File: src/rtl/transmissor_serial_7bits.sv
// Serial transmitter for 7-bit words: start bit, 7 data bits LSB first, even parity, stop bit.
// Each bit is held for CICLOS_POR_BIT clocks; every output is driven directly from a flop.
module transmissor_serial_7bits #(
    parameter int CICLOS_POR_BIT = 4
) (
    input  logic       clk,
    input  logic       rst_n,
    input  logic [6:0] entrada,
    input  logic       entrada_valida,
    output logic       pronto,
    output logic       saida_serial,
    output logic       ocupado,
    output logic [2:0] estado_dbg
);

    typedef enum logic [2:0] {
        OCIOSO   = 3'd0,
        INICIO   = 3'd1,
        DADOS    = 3'd2,
        PARIDADE = 3'd3,
        PARADA   = 3'd4
    } estado_t;

    estado_t    estado_q;
    logic [6:0] dado_q;
    logic       paridade_q;
    logic [7:0] cont_q;
    logic [7:0] cont_d;
    logic [2:0] indice_q;
    logic       saida_q;
    logic       pronto_q;
    logic       ocupado_q;
    logic       fim_bit;

    assign cont_d  = cont_q + 8'd1;
    assign fim_bit = (cont_q == 8'(CICLOS_POR_BIT - 1));

    // Handshake: a word transfers on a rising edge where entrada_valida and pronto are both 1.
    // pronto is high only while idle; the producer must hold entrada until it sees pronto.
    always_ff @(posedge clk) begin
        if (!rst_n) begin
            estado_q   <= OCIOSO;
            dado_q     <= 7'd0;
            paridade_q <= 1'b0;
            cont_q     <= 8'd0;
            indice_q   <= 3'd0;
            saida_q    <= 1'b1;
            pronto_q   <= 1'b1;
            ocupado_q  <= 1'b0;
        end else begin
            case (estado_q)
                OCIOSO: begin
                    if (entrada_valida) begin
                        estado_q   <= INICIO;
                        dado_q     <= entrada;
                        paridade_q <= ^entrada;
                        cont_q     <= 8'd0;
                        saida_q    <= 1'b0;
                        pronto_q   <= 1'b0;
                        ocupado_q  <= 1'b1;
                    end
                end
                INICIO: begin
                    if (fim_bit) begin
                        estado_q <= DADOS;
                        cont_q   <= 8'd0;
                        indice_q <= 3'd0;
                        saida_q  <= dado_q[0];
                        dado_q   <= {1'b0, dado_q[6:1]};
                    end else begin
                        cont_q <= cont_d;
                    end
                end
                DADOS: begin
                    // dado_q[0] always holds the next bit to put on the line
                    if (fim_bit) begin
                        cont_q <= 8'd0;
                        if (indice_q == 3'd6) begin
                            estado_q <= PARIDADE;
                            saida_q  <= paridade_q;
                        end else begin
                            indice_q <= indice_q + 3'd1;
                            saida_q  <= dado_q[0];
                            dado_q   <= {1'b0, dado_q[6:1]};
                        end
                    end else begin
                        cont_q <= cont_d;
                    end
                end
                PARIDADE: begin
                    if (fim_bit) begin
                        estado_q <= PARADA;
                        cont_q   <= 8'd0;
                        saida_q  <= 1'b1;
                    end else begin
                        cont_q <= cont_d;
                    end
                end
                PARADA: begin
                    if (fim_bit) begin
                        estado_q  <= OCIOSO;
                        cont_q    <= 8'd0;
                        saida_q   <= 1'b1;
                        pronto_q  <= 1'b1;
                        ocupado_q <= 1'b0;
                    end else begin
                        cont_q <= cont_d;
                    end
                end
                default: begin
                    estado_q  <= OCIOSO;
                    cont_q    <= 8'd0;
                    saida_q   <= 1'b1;
                    pronto_q  <= 1'b1;
                    ocupado_q <= 1'b0;
                end
            endcase
        end
    end

    assign pronto       = pronto_q;
    assign saida_serial = saida_q;
    assign ocupado      = ocupado_q;
    assign estado_dbg   = estado_q;

endmodule

File: config.mk
export PLATFORM = asap7
export DESIGN_NAME = transmissor_serial_7bits
export DESIGN_NICKNAME = d
export VERILOG_FILES = /design/src/rtl/transmissor_serial_7bits.sv
export SDC_FILE = /design/constraint.sdc
export NUM_CORES = 1
export LEC_CHECK = 0
export ABC_AREA = 1
export BUFFER_PORTS_ARGS = -buffer_cell BUFx2_ASAP7_75t_R
export CAP_MARGIN = 10
export CORE_ASPECT_RATIO = 0.7
export CORE_MARGIN = 1.5
export CORE_UTILIZATION = 25
export CORNER = TC
export DETAILED_ROUTE_END_ITERATION = 10
export SLEW_MARGIN = 30
export SYNTH_ARGS = -nofsm -noshare
export SYNTH_HDL_FRONTEND = slang
export SYNTH_SLANG_ARGS = --single-unit
File: constraint.sdc
# times in ps, capacitances in fF
create_clock -name clk -period 720 [get_ports clk]
set_clock_uncertainty 15 [all_clocks]
set_input_delay 72 -clock clk [delete_from_list [all_inputs] [get_ports clk]]
set_output_delay 72 -clock clk [all_outputs]
set_load 2 [all_outputs]
* Word level (Yosys, flattened, before mapping) *
Cells that the tools add are included.

operators by class
  $add $sub $neg = 2
  equality and inequality tests = 14
  muxes and demuxes = 28
  bitwise operators = 1
  reduce and logical (&&, ||, !) cells = 13

operators with widths
  kind                 number
  $mux 7               4
  $mux 3               8
  $pmux 7 s3           1
  $mux 8               2
  $pmux 8 s2           1
  $pmux 3 s5           1
  $ne 2x2->1 const B   7
  $add 8x1->8 const B  1
  $eq 8x2->1 const B   1
  $reduce_and 4->1     2
  $mux 1               7
  $reduce_xor 7->1     1
  $eq 3x2->1 const B   2
  $eq 3x3->1 const B   2
  $pmux 1 s3           2
  $pmux 3 s2           1
  $reduce_and 6->1     1
  $reduce_and 5->1     1
  $pmux 1 s4           1
  $reduce_or 4->1      1
  $add 3x1->3 const B  1
  $eq 3x1->1 const B   1
  $logic_not 3->1      1
  $reduce_and 3->1     1
  7 further kinds      7

word-level totals
  bits in registers = 25
  logic and storage cells = 66

* Longest topological paths before layout *
Gate-level depths: netlist (run 1).

  depth in word-level cells = 4
  mapped depth = 9
  mapped depth without buffers = 8

* Worst setup path before layout (run 1) *
OpenSTA, ideal clock, no wires.

  kind = register to register
  from = register estado_q[0] (netlist: estado_dbg[0])
  to = register indice_q[1]
  arrival time = 246.3 ps
  setup slack = 437.2 ps
  cell stages (with the launch flop) = 9
  path buffers = 1
  clock period less this slack = 282.8 ps
  cell sequence = DFFHQNx1 -> BUFx6f -> OAI21x1 -> NOR2x2 -> INVx5 -> NOR2x2 -> NAND2x2 -> NAND2x1 -> AOI21x1

on the way
  longest elaborated chain between the ends = 3
  elaborated cells on any way between the ends = 8
  those cells by class = eq/ne: 5; mux: 1; reduce/logical: 2

RTL lines
  item                                                              line  source
  start: declaration                                                24    estado_t estado_q;
  start signal: assignment                                          42    estado_q <= OCIOSO;
  start signal: assignment                                          54    estado_q <= INICIO;
  start signal: assignment                                          65    estado_q <= DADOS;
  $eq 3x2->1 or $eq 3x1->1 (tied branches)                          51    case (estado_q)
  $ne 2x2->1 (no source line) or $reduce_bool 2->1 (tied branches)  -
  $reduce_and 4->1 (no source line)                                 -
  end signal: assignment                                            82    indice_q <= indice_q + 3'd1;
  end: declaration                                                  29    logic [2:0] indice_q;

Parallel ways exist; a longest one is shown, timed or not.
A chain may end at the register's enable or synchronous reset.

* Worst setup path after layout (run 1) *
  from = register estado_q[0] (netlist: estado_dbg[0])
  to = register dado_q[1]

on the way
  longest elaborated chain between the ends = 3
  elaborated cells on any way between the ends = 10
  those cells by class = eq/ne: 6; mux: 1; reduce/logical: 3

RTL lines
  item                                                              line  source
  $eq 3x2->1, or another cell as far along                          51
  $ne 2x2->1 (no source line) or $reduce_bool 3->1 (tied branches)  -
  $reduce_and 5->1 (no source line)                                 -
  end signal: assignment                                            55    dado_q <= entrada;
  end signal: assignment                                            69    dado_q <= {1'b0, dado_q[6:1]};
  end signal: assignment                                            84    dado_q <= {1'b0, dado_q[6:1]};
  end: declaration                                                  25    logic [6:0] dado_q;

Parallel ways exist; a longest one is shown, timed or not.

==> results of run 1 <==
[power by group through the flow]
stage	clock [mW]	sequential, mW	combinational, mW
2_1_floorplan	0	0.0669	0.137
4_1_cts	0.0223	0.0687	0.141
5_1_grt	0.0234	0.0694	0.147
3_5_place_dp	0	0.0707	0.141
3_3_place_gp	0	0.0707	0.140
6_report	0.0217	0.0687	0.140
[sequential cells by signal (all words and copies together), names as in the netlist]
name / cells
cont_q: 8
dado_q: 7
estado_dbg: 3
indice_q: 3
ocupado: 1
paridade_q: 1
pronto: 1
saida_serial: 1
[cells in the mapped netlist]
library cell | instances | area share, %
INVx1 | 27 | 4.4
NAND2x2 | 2 | 1.1
AND3x1 | 6 | 2.0
AOI22x1 | 1 | 0.55
BUFx3 | 1 | 0.33
XOR2x2 | 6 | 3.6
AND4x1 | 1 | 0.38
NAND3x1 | 12 | 7.2
OA21x2 | 5 | 1.9
NAND2x1 | 23 | 7.5
BUFx6f | 3 | 1.6
INVx5 | 1 | 0.38
AND2x2 | 7 | 2.3
AOI211x1 | 1 | 0.66
NOR2x1 | 25 | 8.2
OR3x1 | 2 | 0.66
NOR2x2 | 2 | 1.1
OAI21x1 | 29 | 13
XNOR2x2 | 1 | 0.60
INVx2 | 2 | 0.44
DFFHQNx1 | 25 | 27
AOI21x1 | 21 | 9.2
AO21x1 | 7 | 2.3
NOR3x1 | 4 | 2.4
BUFx2 | 4 | 1.1
[cell type report]
type | count | share of cell area (%)
inverters | 30 | 4.80
flip-flops and latches | 25 | 25.0
clock buffers | 4 | 1.30
repair buffers | 15 | 3.75
well taps | 62 | 6.21
multi-input cells | 155 | 58.9
[logic make-up after synthesis]
| kind of cell | Yosys count | synth area share, % |
|---|---|---|
| simple gates | 84 | 32.9 |
| compound gates | 64 | 27.3 |
| buf+inv | 38 | 8.31 |
| flops | 25 | 27.3 |
| xor+xnor | 7 | 4.21 |
[worst min-delay path by stage]
stage	from	to	slack, ps
floorplan	cont_q[1]	cont_q[1]	47
global placement	cont_q[1]	cont_q[1]	49
detailed placement	cont_q[1]	cont_q[1]	49
CTS	rst_n	pronto	20
global route	rst_n	pronto	19
finish	rst_n	pronto	20
[through the flow]
step	instances	instance area, um^2	power [mW]
finish	291	29.1	0.230
global route	291	29.1	0.240
CTS	291	29.1	0.232
detailed placement	287	28.8	0.211
global placement	287	28.8	0.211
floorplan	218	26.7	0.204
[per-layer routing]
metal	GRT usage [%]	vias to the layer above	routed length, um
M1	-	729	-
M2	8.87	946	249
M3	5.24	50	185
M4	1.74	12	28
M5	0.553	0	9
M6	0	0	0
M7	0	-	0
==> results.yml, run 1 <==
clocking:
  hold_buffers: 0
  cts_tree: "done"
  clock_latency_ps: 55
  clkTransAtPathRegs_ps: 28
  cts.repair.resized: 0
  clockBufferDepth: 2
  cts_max_level: 1
  cts_buffers: 3
  cts_sinks: 25
  clock-root-buffer: "BUFx4"
  cts_setup_buffers: 0
cells_and_area:
  antenna_cells: 0
  layout_common_cells: "OAI21x1 (29), INVx1 (27), NOR2x1 (25), DFFHQNx1 (25), NAND2x1 (23)"
  final_common_cell: "OAI21x1"
  area_growth_pct: 9.24
  fin_util_pct: 28.3
  fillers: 465
  multi_input_area_um2: 17.2
  seqCellArea_um2: 7.29
  nets: 240
  drive_above_1_share_pct: 19.7
setup_path:
  cp.buffers_inverters: 1
  cp_data_arrival_time_ps: 375
  critPathRequiredTime_ps: 755
  crit_family: "compound AO/OA/AOI/OAI gates"
  crit_start: "estado_dbg[0]"
  r2r_slack_ps: 380
  r2r-start: "estado_dbg[0]"
  crit_cells: 6
  worstSetupPathType: "reg2reg"
  cpMostUsedCell: "OAI21x1"
  worstSetupStartpointType: "flop"
  path_cells: "OAI21x1, NOR2x2, NAND2x2, INVx2, OAI21x1, AOI21x1"
  crit_fanout: 12
  critical-path-slowest-cell: "DFFHQNx1"
  cpPeakStageDelay_ps: 78
  rr_endpoint: "dado_q[1]"
  ff2ff_path_depth: 6
  crit_end: "dado_q[1]"
  endpoint_kind: "flop"
sta:
  tns_ps: 0
  finalHoldViolations: 0
  max_freq_ghz: 2.94
  whs_ps: 19.6
  period_share_pct: 47.2
  slew_violations: 0
  slew_headroom_pct: 37.0
  rsz0062_at_grt: "no"
  setup_viol: 0
  tightest_slew_ps: 202
  post-route-min-period_ps: 340
  final.setup.worst_slack_ps: 380
routing:
  drt-total-wl_um: 472
  detail_route.wl_per_cell_um: 1.62
  drtIter0Drc: 47
  vias: 1737
  drtPass1Iterations: 4
  ant_nets: 0
  avgViaCountPerCell: 5.97
  drc: 0
power:
  seqPwrFrac_pct: 29.9
  p_per_area_nw_per_um2: 7900
  p_leak_nw: 22.4
  combPwrFrac_pct: 60.7
  p_clk_share_pct: 9.4
  p_sw_share_pct: 51.9
  internal_power_mw: 0.111
  ir_worst_vdd_mv: 1.64
  p_sw_mw: 0.119
yosys:
  ys_seq_elements: 25
  synth_cell_types: 25
  yosysWarnings: 1
  syn_nets: 228
  synth_area_per_cell_um2: 0.122
  yosysSeqAreaShare_pct: 27.3
  netlist_area_um2: 26.7
  synthCells: 218
floorplan:
  rows: 31
  initial_core_util_pct: 25.9
  io_pins: 16
  die_h_um: 11.6
  dieArea_um2: 179
  core_um2: 103
  die_x_um: 15.3
placement:
  dp_hpwl_um: 383
  port_buffers: 15
  pre_cts_ws_ps: 362
  gp_congestion: 0.503
run_status:
  status: "finished clean"
flow_run:
  max_cap_viol_count: 0
global_routing:
  gr-usage-all-layers_pct: 3.33
  grt_start_max_net_pins: 18
  globalRouteOverflowTotal: 0
  grt_pass1_vias: 1602
  grt_pass1_wl_um: 769
hold_path:
  holdPathStages: 2
  min_path_type: "in2reg"
Power figures use the tool's default switching activity.
==> inputs of run 2 (changes only) <==
- ABC_AREA: 1 -> 0
- clock period: 720 -> 283 ps (I/O delays scaled with it)
==> run 2 against run 1 <==
  * Global-route usage is 0.066 points higher
  * First-iteration DRC count is 30% lower
  * Cell area is 8.0% lower
  * Highest routed layer unchanged
==> results.yml, run 2 <==
routing:
  avgViaCountPerCell: 6.19
  drtPass1Iterations: 4
  drtIter0Drc: 33
  ant_nets: 0
  drt-total-wl_um: 428
  detail_route.wl_per_cell_um: 1.62
  vias: 1633
  drc: 0
power:
  p_leak_nw: 25.2
  combPwrFrac_pct: 25.2
  p_sw_share_pct: 26.9
  p_sw_mw: 0.0664
  seqPwrFrac_pct: 47.5
  internal_power_mw: 0.180
  ir_worst_vdd_mv: 2.09
  total_power_mw: 0.247
  p_clk_share_pct: 27.3
  p_per_area_nw_per_um2: 9210
yosys:
  yosysWarnings: 1
  synth_fa_ha_area_share_pct: 0
  netlist_area_um2: 22.6
  synth_area_per_cell_um2: 0.128
  synthTopCellsByCount: "DFFHQNx1 (25), AO21x1 (18), NAND2x1 (15)"
  ys_seq_elements: 25
  synth_compound_area_share_pct: 22.2
  syn_nets: 186
  synth_top_area_share_pct: 32.3
  synth_cell_types: 31
  async_flop_share_pct: 0
  synthSimpleGateAreaFrac_pct: 30.2
  synth_top_area_cell: "DFFHQNx1"
  synth_xor_area_share_pct: 7.82
  synth_comb_area_leader: "simple AND/OR/NAND/NOR gates"
  yosysMostFrequentCell: "DFFHQNx1"
  yosysSeqAreaShare_pct: 32.3
  ys.flop_type: "DFFHQNx1"
  synthCells: 176
  synth_area_leaders: "DFFHQNx1 (32%), AO21x1 (7.0%), NAND2x1 (5.8%), OA211x2 (5.7%), NOR2x1 (5.4%)"
floorplan:
  die_h_um: 10.9
  die_x_um: 14.4
  initial_core_util_pct: 26.3
  io_pins: 16
  rows: 28
  core_um2: 85.7
  dieArea_um2: 157
setup_path:
  cp_data_arrival_time_ps: 304
  r2r_slack_ps: 8
  rr_endpoint: "cont_q[7]"
  cpMostUsedCell: "OR3x1"
  path_cells: "BUFx3, OR4x1, OR3x1, OR3x1, XOR2x2, AND2x2"
  crit_family: "simple AND/OR/NAND/NOR gates"
  ff2ff_path_depth: 6
  critical-path-slowest-cell: "DFFHQNx1"
  worstSetupPathType: "reg2reg"
  cp.buffers_inverters: 1
  worstSetupStartpointType: "flop"
  crit_fanout: 4
  r2r-start: "cont_q[0]"
  cpPeakStageDelay_ps: 60
  critPathRequiredTime_ps: 312
  endpoint_kind: "flop"
clocking:
  clock_latency_ps: 55
  cts_buffers: 3
  cts_sinks: 25
  clockBufferDepth: 2
  clock-root-buffer: "BUFx4"
  cts.repair.resized: 0
  clkTransAtPathRegs_ps: 29
  cts_max_level: 1
  cts_tree: "done"
cells_and_area:
  final_common_cell: "DFFHQNx1"
  drive_above_1_share_pct: 45.2
  layout_common_cells: "DFFHQNx1 (25), BUFx3 (19), AO21x1 (18)"
  largest_reg_flops: 8
  top_register: "cont_q"
  nets: 219
  reg_top3: "cont_q x8, dado_q x7"
  area_growth_pct: 18.8
  antenna_cells: 0
  layout.cells.non_filler: 264
global_routing:
  use_m2_pct: 9.72
  grt_start_max_net_pins: 19
  use_m4_pct: 1.56
  grt_util_m3_pct: 4.83
  busiest_layer: "M2"
  gr-usage-all-layers_pct: 3.40
  grt_pass1_vias: 1407
  grt_pass1_wl_um: 694
  globalRouteOverflowTotal: 0
placement:
  dp_cells: 257
  port_buffers: 15
  dp_hpwl_um: 334
  gp_congestion: 0.507
sta:
  slew_violations: 0
  period_share_pct: 97.2
  slew_headroom_pct: 69.6
  max_freq_ghz: 3.64
  tightest_slew_ps: 97.3
  setup_viol: 0
  rsz0062_at_grt: "no"
  post-route-min-period_ps: 275
  whs_ps: 3.33
  finalHoldViolations: 0
hold_path:
  hold_start: "entrada[6]"
  min_path_type: "in2reg"
  worstHoldEndpoint: "dado_q[6]"
  holdPathStages: 4
run_status:
  status: "finished clean"
flow_run:
  max_cap_viol_count: 0
run 2: how the worst max path moves through the flow:
stage,depth (start not counted),start,end
6_report,6,cont_q[0],cont_q[7]
2_1_floorplan,7,cont_q[4],dado_q[1]
3_3_place_gp,6,estado_dbg[0],saida_serial
5_1_grt,7,estado_dbg[0],dado_q[6]
3_5_place_dp,6,estado_dbg[0],saida_serial
4_1_cts,6,estado_dbg[0],saida_serial
run 2: metrics by stage:
| stage | TNS, ps | area [um^2] | util [%] | setup WS (ps) |
|---|---|---|---|---|
| global placement | -1.24 | 26.1 | 30.4 | -1.24 |
| global route | 0 | 26.8 | 31.3 | 1.26 |
| finish | 0 | 26.8 | 31.3 | 7.92 |
| detailed placement | 0 | 26.1 | 30.4 | 0.192 |
| CTS | 0 | 26.7 | 31.2 | 0.431 |
| floorplan | 0 | 22.6 | - | 2.15 |
run 2: worst reg2reg max path, stage by stage (launching register included):
cell      delay [ps]
DFFHQNx1          60
BUFx3             26
OR4x1             42
OR3x1             35
OR3x1             34
XOR2x2            34
AND2x2            19
run 2: routing by layer:
metal	part of all wire [%]	wire length, um
M7	0	0
M2	53	227
M3	37	158
M6	0	0
M4	7.9	34
M5	1.6	7
run 2: cell type report:
| class | count | area (um^2) |
|---|---|---|
| fill | 399 | 58.9 |
| multi-input combinational | 128 | 13.6 |
| tap | 56 | 1.63 |
| sequential | 25 | 7.29 |
| timing repair buffer | 38 | 3.19 |
| clock buffer | 4 | 0.510 |
| inverter | 13 | 0.598 |
run 2: logic make-up (layout without fill, tap and decap cells):
group	Yosys count	count (layout)
DFF	25	25
xor gates and xnor gates	11	11
buffers and inverters	23	55
and+or+nand+nor	69	69
AOI/OAI and AO/OA	48	48
run 2: timing repair:
action	4_1_cts	5_1_grt
hold buffers	2	0
endpoints found under the setup margin	0	2
setup buffers	0	1
hold endpoints to repair	2	0
run 2: power by group through the flow:
stage	sequential, mW	clock [mW]	combinational, mW
2_1_floorplan	0.122	0	0.0528
3_3_place_gp	0.122	0	0.0604
3_5_place_dp	0.122	0	0.0603
4_1_cts	0.118	0.0684	0.0612
5_1_grt	0.118	0.0711	0.0650
6_report	0.117	0.0674	0.0621
==> inputs of run 3 (changes only) <==
- PLACE_DENSITY: default -> 0.4
==> run 3 against run 2 <==
  * Clock-buffer cell count did not move
  * Total power fell by 3.4%
  * Cell area rose by 1.1%
  * Die area did not move
  * Sequential cell count did not move
  * Via count rose by 4.0%
  * First-iteration DRC count rose by 27%
  * Largest cell class unchanged
  * Register-to-register slack got worse by 5 ps
  * Setup slack got worse by 5.0 ps
  * Critical path depth fell by 1
  * Non-clock buffer count rose by 5
  * Maximum frequency fell by 1.8%
==> results.yml, run 3 (synthesized netlist as in run 2, its figures left out) <==
clocking:
  cts_sinks: 25
  clkTransAtPathRegs_ps: 28
  clockBufferDepth: 2
  cts_max_level: 1
  cts_setup_buffers: 0
  clock_latency_ps: 55
  clock-root-buffer: "BUFx4"
  cts_tree: "done"
  cts_buffers: 3
cells_and_area:
  nets: 224
  antenna_cells: 0
  largest_reg_flops: 8
  drive_above_1_share_pct: 46.5
  seqCellArea_um2: 7.29
  reg_top3: "cont_q x8, dado_q x7"
  fillers: 422
  final_common_cell: "DFFHQNx1"
  multi_input_area_um2: 13.6
  top_register: "cont_q"
  area_growth_pct: 20.2
  layout_common_cells: "DFFHQNx1 (25), BUFx3 (24), AO21x1 (18), BUFx2 (18), NAND2x1 (15)"
routing:
  top_layer: "M5"
  drt-total-wl_um: 478
  drc: 0
  drtPass1Iterations: 3
  wl_m4_um: 31
  wl_m2_um: 242
  m3_length_um: 190
  avgViaCountPerCell: 6.32
  drtIter0Drc: 42
  vias: 1699
  ant_nets: 0
  detail_route.wl_per_cell_um: 1.78
power:
  internal_power_mw: 0.171
  p_clk_share_pct: 23.6
  total_power_mw: 0.239
  p_leak_nw: 25.7
  p_sw_share_pct: 28.3
  p_sw_mw: 0.0674
  seqPwrFrac_pct: 49.4
  ir_worst_vdd_mv: 2.06
  combPwrFrac_pct: 27.0
  p_per_area_nw_per_um2: 8800
floorplan:
  core_um2: 85.7
  die_h_um: 10.9
  rows: 28
  dieArea_um2: 157
  die_x_um: 14.4
  io_pins: 16
  initial_core_util_pct: 26.3
sta:
  max_freq_ghz: 3.57
  final.setup.worst_slack_ps: 2.96
  rsz0062_at_grt: "yes"
  setup_viol: 0
  slew_headroom_pct: 69.0
  slew_violations: 0
  period_share_pct: 99.0
  post-route-min-period_ps: 280
  finalHoldViolations: 0
  tightest_slew_ps: 99.0
setup_path:
  crit_fanout: 6
  worstSetupPathType: "reg2reg"
  endpoint_kind: "flop"
  cp_data_arrival_time_ps: 312
  worstSetupStartpointType: "flop"
  critPathRequiredTime_ps: 315
global_routing:
  grt_start_max_net_pins: 14
  grt_pass1_wl_um: 773
  grt_pass1_vias: 1532
  globalRouteOverflowTotal: 0
  gr-usage-all-layers_pct: 3.80
hold_path:
  min_path_type: "in2reg"
placement:
  dp_hpwl_um: 378
  pre_cts_ws_ps: 4.03
  port_buffers: 15
  gp_congestion: 0.536
flow_run:
  max_cap_viol_count: 0
run_status:
  status: "finished clean"
## run 3: cell types whose count changed in the layout (fill, tap and decap cells not counted)
cell    change
BUFx10      -1
BUFx3       +5
BUFx2       +1
## run 3: worst max-delay path, stage by stage (launching register included)
cell and delay (ps):
DFFHQNx1 68, NOR2x1 41, AND4x1 50, AND3x2 43, AND4x1 33, OA21x2 21
## run 3: through the flow
| step | utilization (%) | hold WS [ps] | cell area (um^2) | TNS, ps | std cells |
|---|---|---|---|---|---|
| after floorplan | - | 36.8 | 22.6 | 0 | 176 |
| after global placement | 31.0 | 44.7 | 26.6 | 0 | 263 |
| after detailed placement | 31.0 | 43.4 | 26.6 | 0 | 263 |
| after CTS | 31.6 | 2.32 | 27.1 | 0 | 269 |
| after global routing | 31.6 | 3.08 | 27.1 | -3.79 | 269 |
| final | 31.6 | 2.64 | 27.1 | 0 | 269 |
## run 3: power by group through the flow
stage / clock (mW) / sequential, mW / combinational (mW)
after detailed placement: 0 / 0.122 / 0.0638
after global placement: 0 / 0.122 / 0.0642
after CTS: 0.0579 / 0.118 / 0.0647
final: 0.0563 / 0.118 / 0.0643
after global routing: 0.0607 / 0.118 / 0.0678
after floorplan: 0 / 0.122 / 0.0528
## run 3: per-layer routing
layer,vias to the layer above,GRT usage (%)
M1,687,-
M5,0,0.836
M6,0,0
M4,15,1.51
M3,68,6.08
M2,929,10.2
M7,-,0
## run 3: final cells by class
cell class | count | share of cell area (%)
clock buffer | 4 | 1.40
inverter | 13 | 2.20
multi-input combinational | 128 | 50.1
sequential | 25 | 26.9
tap | 56 | 6.02
timing repair buffer | 43 | 13.4
## run 3: worst paths after layout
path	slack, ps	startpoint	cells past startpoint	end
setup / recovery	3	cont_q[1]	5	indice_q[1]
setup reg to reg	3	cont_q[1]	5	indice_q[1]
hold / removal	3	entrada[6]	4	dado_q[6]
hold reg to reg	50	pronto	2	pronto
## run 3: timing repair
| item | CTS | global route |
|---|---|---|
| hold buffers | 2 | 0 |
| hold endpoints to repair | 7 | 0 |
| gates resized for setup | 0 | 0 |
| setup endpoints to repair | 0 | 1 |
